--- src/rtl/ex_mem_stage_pkg.sv ---
// Shared types and constants for the EX->MEM pipeline register.
package ex_mem_stage_pkg;

    typedef enum logic {
        ST_RUN       = 1'b0,
        ST_TRAP_WAIT = 1'b1
    } state_e;

    localparam logic [4:0] EXC_OV = 5'h0C;

    localparam logic [1:0] WB_ALU = 2'd0;
    localparam logic [1:0] WB_MEM = 2'd1;
    localparam logic [1:0] WB_PC  = 2'd2;

endpackage

--- src/rtl/ex_mem_stage_sat_counter.sv ---
// Saturating event counter; freezes while hold is high.
module sat_counter #(
    parameter int W = 8
) (
    input  logic         clk,
    input  logic         rst_n,
    input  logic         inc,
    input  logic         hold,
    output logic [W-1:0] count
);

    always_ff @(posedge clk or negedge rst_n) begin
        if (!rst_n) begin
            count <= '0;
        end else if (!hold && inc && (count != {W{1'b1}})) begin
            count <= count + W'(1);
        end
    end

endmodule

--- src/rtl/ex_mem_stage.sv ---
// EX->MEM pipeline register with precise overflow trap,
// squash window until the exception controller acknowledges.
module ex_mem_stage
    import ex_mem_stage_pkg::*;
#(
    parameter int DATA_W  = 32,
    parameter int RADDR_W = 5,
    parameter int CNT_W   = 8
) (
    input  logic               clk,
    input  logic               reset,
    input  logic               ex_valid,
    input  logic [DATA_W-1:0]  ex_pc,
    input  logic [DATA_W-1:0]  ex_alu_r,
    input  logic               ex_z,
    input  logic               ex_v,
    input  logic               ex_n,
    input  logic               ex_trap_ov,
    input  logic [DATA_W-1:0]  ex_st_data,
    input  logic [RADDR_W-1:0] ex_rd,
    input  logic               ex_reg_write,
    input  logic               ex_mem_read,
    input  logic               ex_mem_write,
    input  logic [1:0]         ex_mem_to_reg,
    input  logic               mem_stall,
    input  logic               flush,
    input  logic               exc_ack,
    output logic               mem_valid,
    output logic [DATA_W-1:0]  mem_pc,
    output logic [DATA_W-1:0]  mem_alu_r,
    output logic [DATA_W-1:0]  mem_st_data,
    output logic               mem_z,
    output logic               mem_v,
    output logic               mem_n,
    output logic [RADDR_W-1:0] mem_rd,
    output logic               mem_reg_write,
    output logic               mem_mem_read,
    output logic               mem_mem_write,
    output logic [1:0]         mem_mem_to_reg,
    output logic               exc_req,
    output logic [DATA_W-1:0]  exc_epc,
    output logic [CNT_W-1:0]   ov_count
);

    state_e state_q, state_d;

    logic accept;
    logic trap_hit;
    logic pass;
    logic valid_q, rw_q, mr_q, mw_q;
    logic req_q;

    assign accept   = !mem_stall;
    assign trap_hit = accept && !flush && (state_q == ST_RUN)
                    && ex_valid && ex_trap_ov && ex_v;
    assign pass     = (state_q == ST_RUN) && !trap_hit && !flush;

    // Flush never moves the FSM; only a trap or an ack does.
    always_comb begin
        state_d = state_q;
        if (accept) begin
            unique case (state_q)
                ST_RUN:       if (trap_hit) state_d = ST_TRAP_WAIT;
                ST_TRAP_WAIT: if (exc_ack)  state_d = ST_RUN;
                default:      state_d = ST_RUN;
            endcase
        end
    end

    always_ff @(posedge clk or negedge reset) begin
        if (!reset) begin
            state_q <= ST_RUN;
        end else begin
            state_q <= state_d;
        end
    end

    // Flush clears the enables even when MEM is stalled.
    always_ff @(posedge clk or negedge reset) begin
        if (!reset) begin
            valid_q <= 1'b0;
            rw_q    <= 1'b0;
            mr_q    <= 1'b0;
            mw_q    <= 1'b0;
        end else if (flush) begin
            valid_q <= 1'b0;
            rw_q    <= 1'b0;
            mr_q    <= 1'b0;
            mw_q    <= 1'b0;
        end else if (accept) begin
            valid_q <= pass && ex_valid;
            rw_q    <= pass && ex_valid && ex_reg_write;
            mr_q    <= pass && ex_valid && ex_mem_read;
            mw_q    <= pass && ex_valid && ex_mem_write;
        end
    end

    always_ff @(posedge clk or negedge reset) begin
        if (!reset) begin
            mem_pc         <= '0;
            mem_alu_r      <= '0;
            mem_st_data    <= '0;
            mem_z          <= 1'b0;
            mem_v          <= 1'b0;
            mem_n          <= 1'b0;
            mem_rd         <= '0;
            mem_mem_to_reg <= WB_ALU;
        end else if (accept) begin
            mem_pc         <= ex_pc;
            mem_alu_r      <= ex_alu_r;
            mem_st_data    <= ex_st_data;
            mem_z          <= ex_z;
            mem_v          <= ex_v;
            mem_n          <= ex_n;
            mem_rd         <= ex_rd;
            mem_mem_to_reg <= ex_mem_to_reg;
        end
    end

    // A request caught by a stall is held and shown once MEM frees up.
    always_ff @(posedge clk or negedge reset) begin
        if (!reset) begin
            req_q   <= 1'b0;
            exc_epc <= '0;
        end else if (accept) begin
            req_q <= trap_hit;
            if (trap_hit) exc_epc <= ex_pc;
        end
    end

    sat_counter #(.W(CNT_W)) u_ov_cnt (
        .clk   (clk),
        .rst_n (reset),
        .inc   (trap_hit),
        .hold  (mem_stall),
        .count (ov_count)
    );

    assign mem_valid     = valid_q;
    assign mem_reg_write = rw_q && valid_q;
    assign mem_mem_read  = mr_q && valid_q;
    assign mem_mem_write = mw_q && valid_q;
    assign exc_req       = req_q && !mem_stall;

endmodule

--- config.mk ---
export PLATFORM = asap7
export DESIGN_NAME = ex_mem_stage
export DESIGN_NICKNAME = d
export VERILOG_FILES = /design/src/rtl/ex_mem_stage_pkg.sv /design/src/rtl/ex_mem_stage_sat_counter.sv /design/src/rtl/ex_mem_stage.sv
export SDC_FILE = /design/constraint.sdc
export NUM_CORES = 1
export LEC_CHECK = 0
export ABC_AREA = 0
export ABC_CLOCK_PERIOD_IN_PS = 485
export BUFFER_PORTS_ARGS = -buffer_cell BUFx4_ASAP7_75t_R
export CAP_MARGIN = 20
export CELL_PAD_IN_SITES_DETAIL_PLACEMENT = 1
export CELL_PAD_IN_SITES_GLOBAL_PLACEMENT = 1
export CORE_MARGIN = 1.2
export CORE_UTILIZATION = 40
export CORNER = WC
export DETAILED_ROUTE_END_ITERATION = 10
export PLACE_DENSITY_LB_ADDON = 0.08
export SETUP_SLACK_MARGIN = 50.0
export SLEW_MARGIN = 20
export SYNTH_ARGS = -nofsm -noshare
export SYNTH_HDL_FRONTEND = slang
export SYNTH_SLANG_ARGS = --single-unit
--- constraint.sdc ---
# times in ps, capacitances in fF
create_clock -name clk -period 485 [get_ports clk]
set_input_delay 48.5 -clock clk [delete_from_list [all_inputs] [get_ports clk]]
set_output_delay 48.5 -clock clk [all_outputs]
set_load 5 [all_outputs]
==> qor.txt, run 1 <==
Synth warnings: 1
root buffer cell: BUFx4
drt initial violations: 146
Antenna Nets Post-Route: 0
Die Ht: 17.88 um
routed length on M2: 1063 um
Post-Route WL: 3054 um
largest net degree at the start of global routing: 71
Nets: 1418
pwr/cell area: 5560 nW/um^2
final count of pins violating max slew: 0
Reg clk slew, reported paths: 24 ps
Reg area: 57.62 sq um
CP Class: register to register
Peak VDD IR: 2049 uV
Post-CTS Setup Inserts: 0
clk sinks: 152
DRC viols: 0
via count: 8449
Slew HR: 0.1985
Max clock buf depth: 2
commonest cells after routing, fill and taps aside: BUFx4, BUFx2, INVx1
P_leak: 1.688 uW
maximum clock rate: 2578 MHz
Port Buffers: 266
cells after synthesis: 658
status: finished, final reports clean
crit path DAT: 478 ps
Initial Util: 0.4117
Worst-Skew Late Latency: 124 ps
flop2flop setup slack: 97 ps
FILL cells: 1859
diode count: 0
Setup crit start kind: register
H-tree levels: 4
CTS Buf Count: 17
Final Critical Period: 387.9 ps
DP Wirelength: 1861 um
CORE AREA: 232.7 sq um
syn_area_per_cell: 0.1456 sq um
Yosys reg bits: 152
RSZ-0062 raised after global routing: false
Finished Layout Cells: 1425
part of the Yosys area used for sequential elements: 0.6014
global-route usage over all layers: 0.1166
final setup fails: 0
hold_buf cts: 230
total negative slack: 0 ps
M4 Wirelength: 298 um
post-synthesis cell type count: 24
most common cell after layout, fill and taps aside: BUFx4
Hold Vio Cnt, Final: 0
# placed instances: 1163
Routed wire per std cell: 2.143 um
Clock Skew: 9.224 ps
1st-pass router iterations: 3
Max Cap Violations: 0
global-route wire length before repair: 4736 um
die width: 17.88 um
die area: 319.6 sq um
std cell rows: 56
WP data required: 575 ps
global placement routability congestion: 0.5305
worst-path maximum fanout: 17
post-synthesis cell area: 95.81 sq um
vias in the first global route: 8541
Boundary Pins: 267
vias per cell: 5.929
wire length on M3: 1546 um
Syn-to-layout area delta: 59.87%
Hold Path Class: input pin to asynchronous set/reset pin
Slew @ Worst Pin: 256.5 ps
multi-input logic area: 28.68 sq um
CTS tree: built
final worst-path cycle share: 0.7999
fraction of layout cells with a size suffix above 1: 0.5232
crit path capture type: register
grt ovf: 0
cell families after synthesis:
kind of cell / share of synthesized area
buffers and inverters: 0.09877
and+or+nand+nor: 0.1545
DFF: 0.6014
AOI/OAI and AO/OA: 0.1376
xor gates and xnor gates: 0.007305
other: 0.0004566
stage by stage:
stage	hold slack (ps)	util	worst slack, ps	power [uW]	instance area (sq um)
after CTS	2.554	0.6565	100.4	852.3	152.8
after global routing	1.901	0.6582	82.28	878.8	153.2
final	5.733	0.6582	97.05	851.6	153.2
after global placement	76.79	0.5637	111.5	574.9	131.2
after floorplan	20.25	-	136.4	464.6	102.4
after detailed placement	79.20	0.5637	105.3	576.9	131.2
worst paths after layout:
path / from / endpoint / depth (start not counted)
min in group clk: mem_stall / mem_valid$_DFFE_PN0P_ / 3
min: reset / mem_pc[17]$_DFFE_PN0N_ / 4
min reg2reg: u_ov_cnt.count[2]$_DFFE_PN0P_ / u_ov_cnt.count[2]$_DFFE_PN0P_ / 1
max in group asynchronous: reset / mem_st_data[31]$_DFFE_PN0N_ / 4
max reg2reg: state_q$_DFFE_PN0N_ / exc_epc[30]$_DFFE_PN0P_ / 4
max: state_q$_DFFE_PN0N_ / exc_epc[30]$_DFFE_PN0P_ / 4
routing by layer:
metal	track usage	vias up	part of all wire
M3	0.2459	560	0.51
M6	0	0	0
M7	0	-	0
M2	0.2422	4610	0.35
M5	0.03617	0	0.047
M1	-	3106	-
M4	0.04623	173	0.098
Yosys cell counts (all sizes together):
library cell	number	area [sq um]
OR5	3	0.3499
DFFASRHQN	152	57.62
AND2	141	12.33
AO21	139	12.16
NOR2	6	0.5249
TIEHI	1	0.04374
XNOR2	4	0.6998
BUF	35	2.726
AND4	2	0.2187
NAND2	3	0.3208
OA21	2	0.2041
OAI21	2	0.2333
AND3	2	0.1750
AO32	4	0.4666
OR3	3	0.2624
AND5	3	0.5249
AOI21	1	0.1166
INV	154	6.736
OR2	1	0.08748
worst max-delay path, stage by stage, from the launching register on:
cell         delay, ps
DFFASRHQNx1        112
INVx1               25
OR5x1               87
BUFx3               80
AO21x1              43
power by group:
group          internal, uW  leakage [uW]  switching (uW)
sequential              281         0.355            17.6
combinational           140          1.24             160
clock                   137        0.0928             114
cell type report:
cell class / count / area share
clock buffer: 20 / 0.02513
clock inverter: 10 / 0.005616
inverter: 154 / 0.04426
multi-input combinational: 316 / 0.1872
sequential: 152 / 0.3762
tap: 112 / 0.02132
tie: 152 / 0.04341
timing repair buffer: 509 / 0.2968
No activity file was read; power rests on OpenSTA's default activity.
==> inputs of run 2 (changes only) <==
- ABC_CLOCK_PERIOD_IN_PS: 485 -> 330
- CORE_UTILIZATION: 40 -> 36
- clock period: 485 -> 330 ps (I/O delays scaled with it)
==> run 2 against run 1 <==
Compared with the run above: the flow now finishes with violations (setup timing); worst setup slack lost 130 ps; via count grew 18%; combinational power grew 110%; clock power grew 44%; sequential power grew 49%; largest cell class is now non-clock buffers.
==> qor.txt, run 2 (synthesis gave the netlist of run 1 again) <==
Routed wire per std cell: 2.479 um (+16%)
maximum clock rate: 2729 MHz (+5.9%)
pwr/cell area: 7852 nW/um^2 (+41%)
drt initial violations: 173 (+18%)
CP Buf/Inv Count: 2 (unchanged)
CTS tree: built
Max clock buf depth: 2 (unchanged)
DRC viols: 0 (unchanged)
CORE AREA: 258.9 sq um (+11%)
Reg clk slew, reported paths: 26 ps (about the same)
cell mode on critical path: BUFx3
max incr delay on CP: 98 ps (-14 ps)
global-route usage over all layers: 0.1147 (-0.001921)
crit path DAT: 457 ps (-21 ps)
vias per cell: 6.013 (+1.4%)
Final Critical Period: 366.5 ps (-21.49 ps)
diode count: 0 (unchanged)
std cell rows: 59 (+5.4%)
grt ovf: 0 (unchanged)
global-route wire length before repair: 5061 um (+6.9%)
largest net degree at the start of global routing: 63 (-11%)
Placed Area: 133.1 sq um (+1.4%)
fraction of layout cells with a size suffix above 1: 0.6682 (+0.1449)
most common cell after layout, fill and taps aside: BUFx2
die area: 350.2 sq um (+9.6%)
status: finished, violations left
final count of pins violating max slew: 0 (unchanged)
CP delay by family, top: simple AND/OR/NAND/NOR gates
final worst-path cycle share: 1.110 (+0.3106)
Max Cap Violations: 0 (unchanged)
Post-Route WL: 4117 um (+35%)
CP Cell Sequence: BUFx3 -> BUFx3 -> NOR2x1 -> AND2x2 -> AND5x2 -> XNOR2x1
total negative slack: -880.3 ps (-880.3 ps)
Max stage delay cell, worst path: DFFASRHQNx1
setup slack after layout: -36.46 ps (-133.5 ps)
Syn-to-layout area delta: 90.05%
Antenna Nets Post-Route: 0 (unchanged)
P_leak: 2.359 uW (+40%)
WHS: 4.165 ps (-1.568 ps)
violated checks: setup timing
Initial Util: 0.3700 (-0.04171)
Die Ht: 18.71 um (+4.7%)
Clock Skew: 9.511 ps (+0.2867 ps)
worst-path maximum fanout: 3 (-14)
Hold Path Class: input pin to register
clk sinks: 152 (unchanged)
vias in the first global route: 9198 (+7.7%)
root buffer cell: BUFx4
via count: 9987 (+18%)
DP Wirelength: 1873 um (+0.64%)
CP Class: register to register
Setup crit start kind: register
1st-pass router iterations: 4 (+1)
Boundary Pins: 267 (unchanged)
Nets: 1649 (+16%)
CTS Buf Count: 17 (unchanged)
Slew @ Worst Pin: 199.8 ps (-56.62 ps)
pre-CTS WS: -6.263 ps (-111.6 ps)
die width: 18.71 um (+4.7%)
Final Util: 0.7032 (+0.04498)
Port Buffers: 266 (unchanged)
WP data required: 420 ps (-154 ps)
Hold Vio Cnt, Final: 0 (unchanged)
commonest cells after routing, fill and taps aside: BUFx2, BUFx6f, DFFASRHQNx1, TIEHIx1, AO21x1
RSZ-0062 raised after global routing: true
final instance area: 182.1 sq um (+19%)
crit path capture type: register
Slew HR: 0.3755 (+0.1770)
H-tree levels: 4 (unchanged)
final setup fails: 52 (+52)
global placement routability congestion: 0.5373 (+1.3%)
Worst-Skew Late Latency: 125 ps (about the same)
Peak VDD IR: 4114 uV (+100%)
run 2: cell types whose count changed in the layout (fill, tap and decap cells not counted), moves of 107 or more:
cell | before | now
BUFx6f | 2 | 166
INVx2 | 0 | 107
BUFx4 | 266 | 115
BUFx2 | 234 | 424
INVx1 | 153 | 43
run 2: worst min-delay path, delay by kind of cell:
family	cells	cell delay [ps]
buf+inv	3	89
compound gates	1	29
run 2: cell type report:
type	count	area, sq um
fill	2062	76.85
multi-input combinational	316	30.46
clock buffer	18	3.543
sequential	152	57.62
inverter	154	8.442
tap	118	3.441
timing repair buffer	740	70.98
tie	152	6.648
clock inverter	11	0.9477
run 2: timing repair:
item	in CTS	in global routing
setup buffers	64	63
endpoints found under the setup margin	197	197
pin swaps	15	25
hold endpoints to repair	238	62
hold buffers	258	58
cloned	6	0
run 2: path summary, 6_finish.rpt:
path | slack, ps | startpoint | endpoint | cells after the start
min in group asynchronous | 14 | reset | mem_st_data[1]$_DFFE_PN0N_ | 5
worst max-delay path | -36 | u_ov_cnt.count[0]$_DFFE_PN0P_ | u_ov_cnt.count[4]$_DFFE_PN0P_ | 6
max in group asynchronous | 244 | reset | mem_mem_to_reg[0]$_DFFE_PN0N_ | 5
worst min register to register | 108 | exc_epc[12]$_DFFE_PN0P_ | exc_epc[12]$_DFFE_PN0P_ | 2
worst min-delay path | 4 | ex_st_data[25] | mem_st_data[25]$_DFFE_PN0N_ | 4
worst max register to register | -36 | u_ov_cnt.count[0]$_DFFE_PN0P_ | u_ov_cnt.count[4]$_DFFE_PN0P_ | 6
run 2: routing by layer:
metal,routed length [um],GRT usage,vias to the layer above
M2,1303,0.2356,5502
M3,2232,0.2457,744
M7,0,0,-
M1,-,-,3567
M5,175,0.03295,0
M4,406,0.04632,174
M6,0,0,0
run 2: power breakdown:
group | internal [uW] | switching (uW) | total, uW | leakage, uW
clock network | 188 | 174 | 362 | 0.0880
logic | 322 | 299 | 622 | 1.92
registers | 413 | 31.8 | 445 | 0.355
total | 922 | 505 | 1430 | 2.36
run 2: per-stage QoR:
step | std cells | total power [uW]
floorplan | 809 | 683.5
global placement | 1183 | 855.5
detailed placement | 1183 | 857.5
CTS | 1540 | 1358
global route | 1661 | 1467
finish | 1661 | 1430
==> inputs of run 3 (changes only) <==
- ABC_CLOCK_PERIOD_IN_PS: 330 -> 400
- CORE_UTILIZATION: 36 -> 40
- GPL_ROUTABILITY_DRIVEN: unset -> 0
- MAX_ROUTING_LAYER: unset -> M5
- clock period: 330 -> 400 ps (I/O delays scaled with it)
==> run 3 against run 2 <==
Compared with the run above: sequential power fell by 20%; count of clock-buffer cells in the layout rose by 2; total power down 26%; final area fell by 15%; global-route usage grew 3.3 points; the run now ends clean; clock power shrank 17%; die area fell by 8.7%; first-iteration DRC count up 20%; combinational power down 36%; sequential share of layout area increased by 5.5 points; largest power group unchanged; worst setup slack gained 77 ps; core utilization fell by 3.7 points.
==> qor.txt, run 3 (synthesis gave the netlist of run 1 again) <==
Initial Util: 0.4117 (+0.04171)
wire length on M3: 1502 um (-33%)
1st-pass router iterations: 4 (unchanged)
Antenna Nets Post-Route: 0 (unchanged)
CTS Buf Count: 17 (unchanged)
reg2reg path depth: 6 (unchanged)
RSZ-0062 raised after global routing: true
Max stage delay cell, worst path: DFFASRHQNx1
H-tree levels: 4 (unchanged)
Finished Layout Cells: 1442 (-13%)
Hold Vio Cnt, Final: 0 (unchanged)
total negative slack: 0 ps (+880.3 ps)
crit path DAT: 320 ps (-137 ps)
FILL cells: 1850 (-10%)
largest net degree at the start of global routing: 73 (+16%)
crit path capture type: output port
hold endpoint: mem_alu_r[5]$_DFFE_PN0N_
most common cell after layout, fill and taps aside: BUFx4
Peak VDD IR: 2507 uV (-39%)
diode count: 0 (unchanged)
P_leak: 1.736 uW (-26%)
Max clock buf depth: 2 (unchanged)
routed length on M2: 1034 um (-21%)
Post-Route WL: 2978 um (-28%)
Worst Hold Launch: ex_alu_r[5]
final setup fails: 0 (-100%)
Clock Skew: 7.614 ps (-1.897 ps)
final count of pins violating max slew: 0 (unchanged)
Slew @ Worst Pin: 238.1 ps (+38.24 ps)
DRC viols: 0 (unchanged)
CTS tree: built
Die Ht: 17.88 um (-4.5%)
Boundary Pins: 267 (unchanged)
Syn-to-layout area delta: 61.71%
CP Class: register to output port
grt ovf: 0 (unchanged)
Reg clk slew, reported paths: 25 ps (about the same)
Slew HR: 0.2560 (-0.1195)
vias per cell: 5.846 (-2.8%)
Routed wire per std cell: 2.065 um (-17%)
# placed instances: 1168 (-1.3%)
global-route wire length before repair: 4635 um (-8.4%)
DP Wirelength: 1879 um (+0.33%)
Placed Area: 131.7 sq um (-1.0%)
Final Util: 0.6658 (-0.03740)
r2r startpoint: u_ov_cnt.count[1]$_DFFE_PN0P_
Nets: 1435 (-13%)
Port Buffers: 266 (unchanged)
vias in the first global route: 8428 (-8.4%)
std cell rows: 56 (-5.1%)
Worst-Skew Late Latency: 122 ps (-2 ps)
fraction of layout cells with a size suffix above 1: 0.5338 (-0.1343)
final worst-path cycle share: 0.8996
WHS: 8.225 ps (+4.060 ps)
reg-to-reg endpoint: u_ov_cnt.count[4]$_DFFE_PN0P_
global-route usage over all layers: 0.1481 (+0.03333)
pwr/cell area: 6794 nW/um^2 (-13%)
M4 Wirelength: 299 um (-26%)
die width: 17.88 um (-4.5%)
Max Cap Violations: 0 (unchanged)
CORE AREA: 232.7 sq um (-10%)
die area: 319.6 sq um (-8.7%)
via count: 8430 (-16%)
final instance area: 154.9 sq um (-15%)
drt initial violations: 208 (+20%)
WP data required: 360 ps (-60 ps)
root buffer cell: BUFx4
clk sinks: 152 (unchanged)
status: finished, final reports clean
commonest cells after routing, fill and taps aside: BUFx4, BUFx2, DFFASRHQNx1, TIEHIx1, INVx1
maximum clock rate: 2779 MHz
CP Cell Sequence: INVx1 -> BUFx6f
Setup crit start kind: register
worst hold path depth: 4 (unchanged)
worst-path maximum fanout: 4 (+1)
flop2flop setup slack: 42 ps (+78 ps)
Hold Path Class: input pin to register
max incr delay on CP: 119 ps (+21 ps)
Final Critical Period: 359.8 ps
run 3: cell count changes in the layout (fill, tap and decap cells not counted), moves of 26 or more:
| cell | change |
|---|---|
| AND2x2 | +26 |
| AND2x4 | -26 |
| BUFx2 | -182 |
| BUFx4 | +141 |
| BUFx6f | -154 |
| INVx1 | +105 |
| INVx2 | -104 |
run 3: final cells by class:
cell class | instances | area [sq um] | share of cell area
Clock buffer | 20 | 3.820 | 0.02466
Clock inverter | 10 | 0.8748 | 0.005647
Inverter | 154 | 6.882 | 0.04442
Multi-Input combinational cell | 316 | 28.69 | 0.1852
Sequential cell | 152 | 57.62 | 0.3719
Tap cell | 112 | 3.266 | 0.02108
Tie cell | 152 | 6.648 | 0.04291
Timing Repair Buffer | 526 | 47.12 | 0.3042
run 3: worst max-delay path: cells and delay by family (launching register included):
| family | cells | cell delay, ps |
|---|---|---|
| DFF | 1 | 119 |
| buffers and inverters | 2 | 77 |
run 3: layer usage:
layer | share of wire | vias up | track usage
M2 | 0.35 | 4569 | 0.2314
M1 | - | 3141 | -
M6 | 0 | 0 | -
M7 | 0 | - | -
M5 | 0.047 | 0 | 0.03580
M3 | 0.50 | 557 | 0.2413
M4 | 0.10 | 163 | 0.04647
run 3: worst max-delay path by stage:
stage,startpoint,end,slack [ps]
after floorplan,u_ov_cnt.count[1]$_DFFE_PN0P_,u_ov_cnt.count[4]$_DFFE_PN0P_,51
after global placement,state_q$_DFFE_PN0N_,state_q$_DFFE_PN0N_,50
after detailed placement,state_q$_DFFE_PN0N_,state_q$_DFFE_PN0N_,41
after CTS,u_ov_cnt.count[2]$_DFFE_PN0P_,ov_count[2],38
after global routing,mem_valid$_DFFE_PN0P_,mem_valid,27
final,mem_valid$_DFFE_PN0P_,mem_valid,40
run 3: timing repair:
item                                    CTS  global route
pin swaps                                 2             4
hold buffers                            231             0
endpoints found under the setup margin   42            27
endpoints found under the hold margin   194             0
setup buffers                             9             4
run 3: per-stage QoR:
stage | total power (uW) | worst slack [ps]
floorplan | 563.2 | 51.39
global placement | 702.9 | 49.68
detailed placement | 705.1 | 41.42
CTS | 1051 | 38.16
global route | 1087 | 27.22
finish | 1053 | 40.18
run 3: power by group:
group          leakage [uW]  internal, uW  switching, uW
Sequential            0.355           341           16.2
Clock                0.0922           164            136
Combinational          1.29           188            206
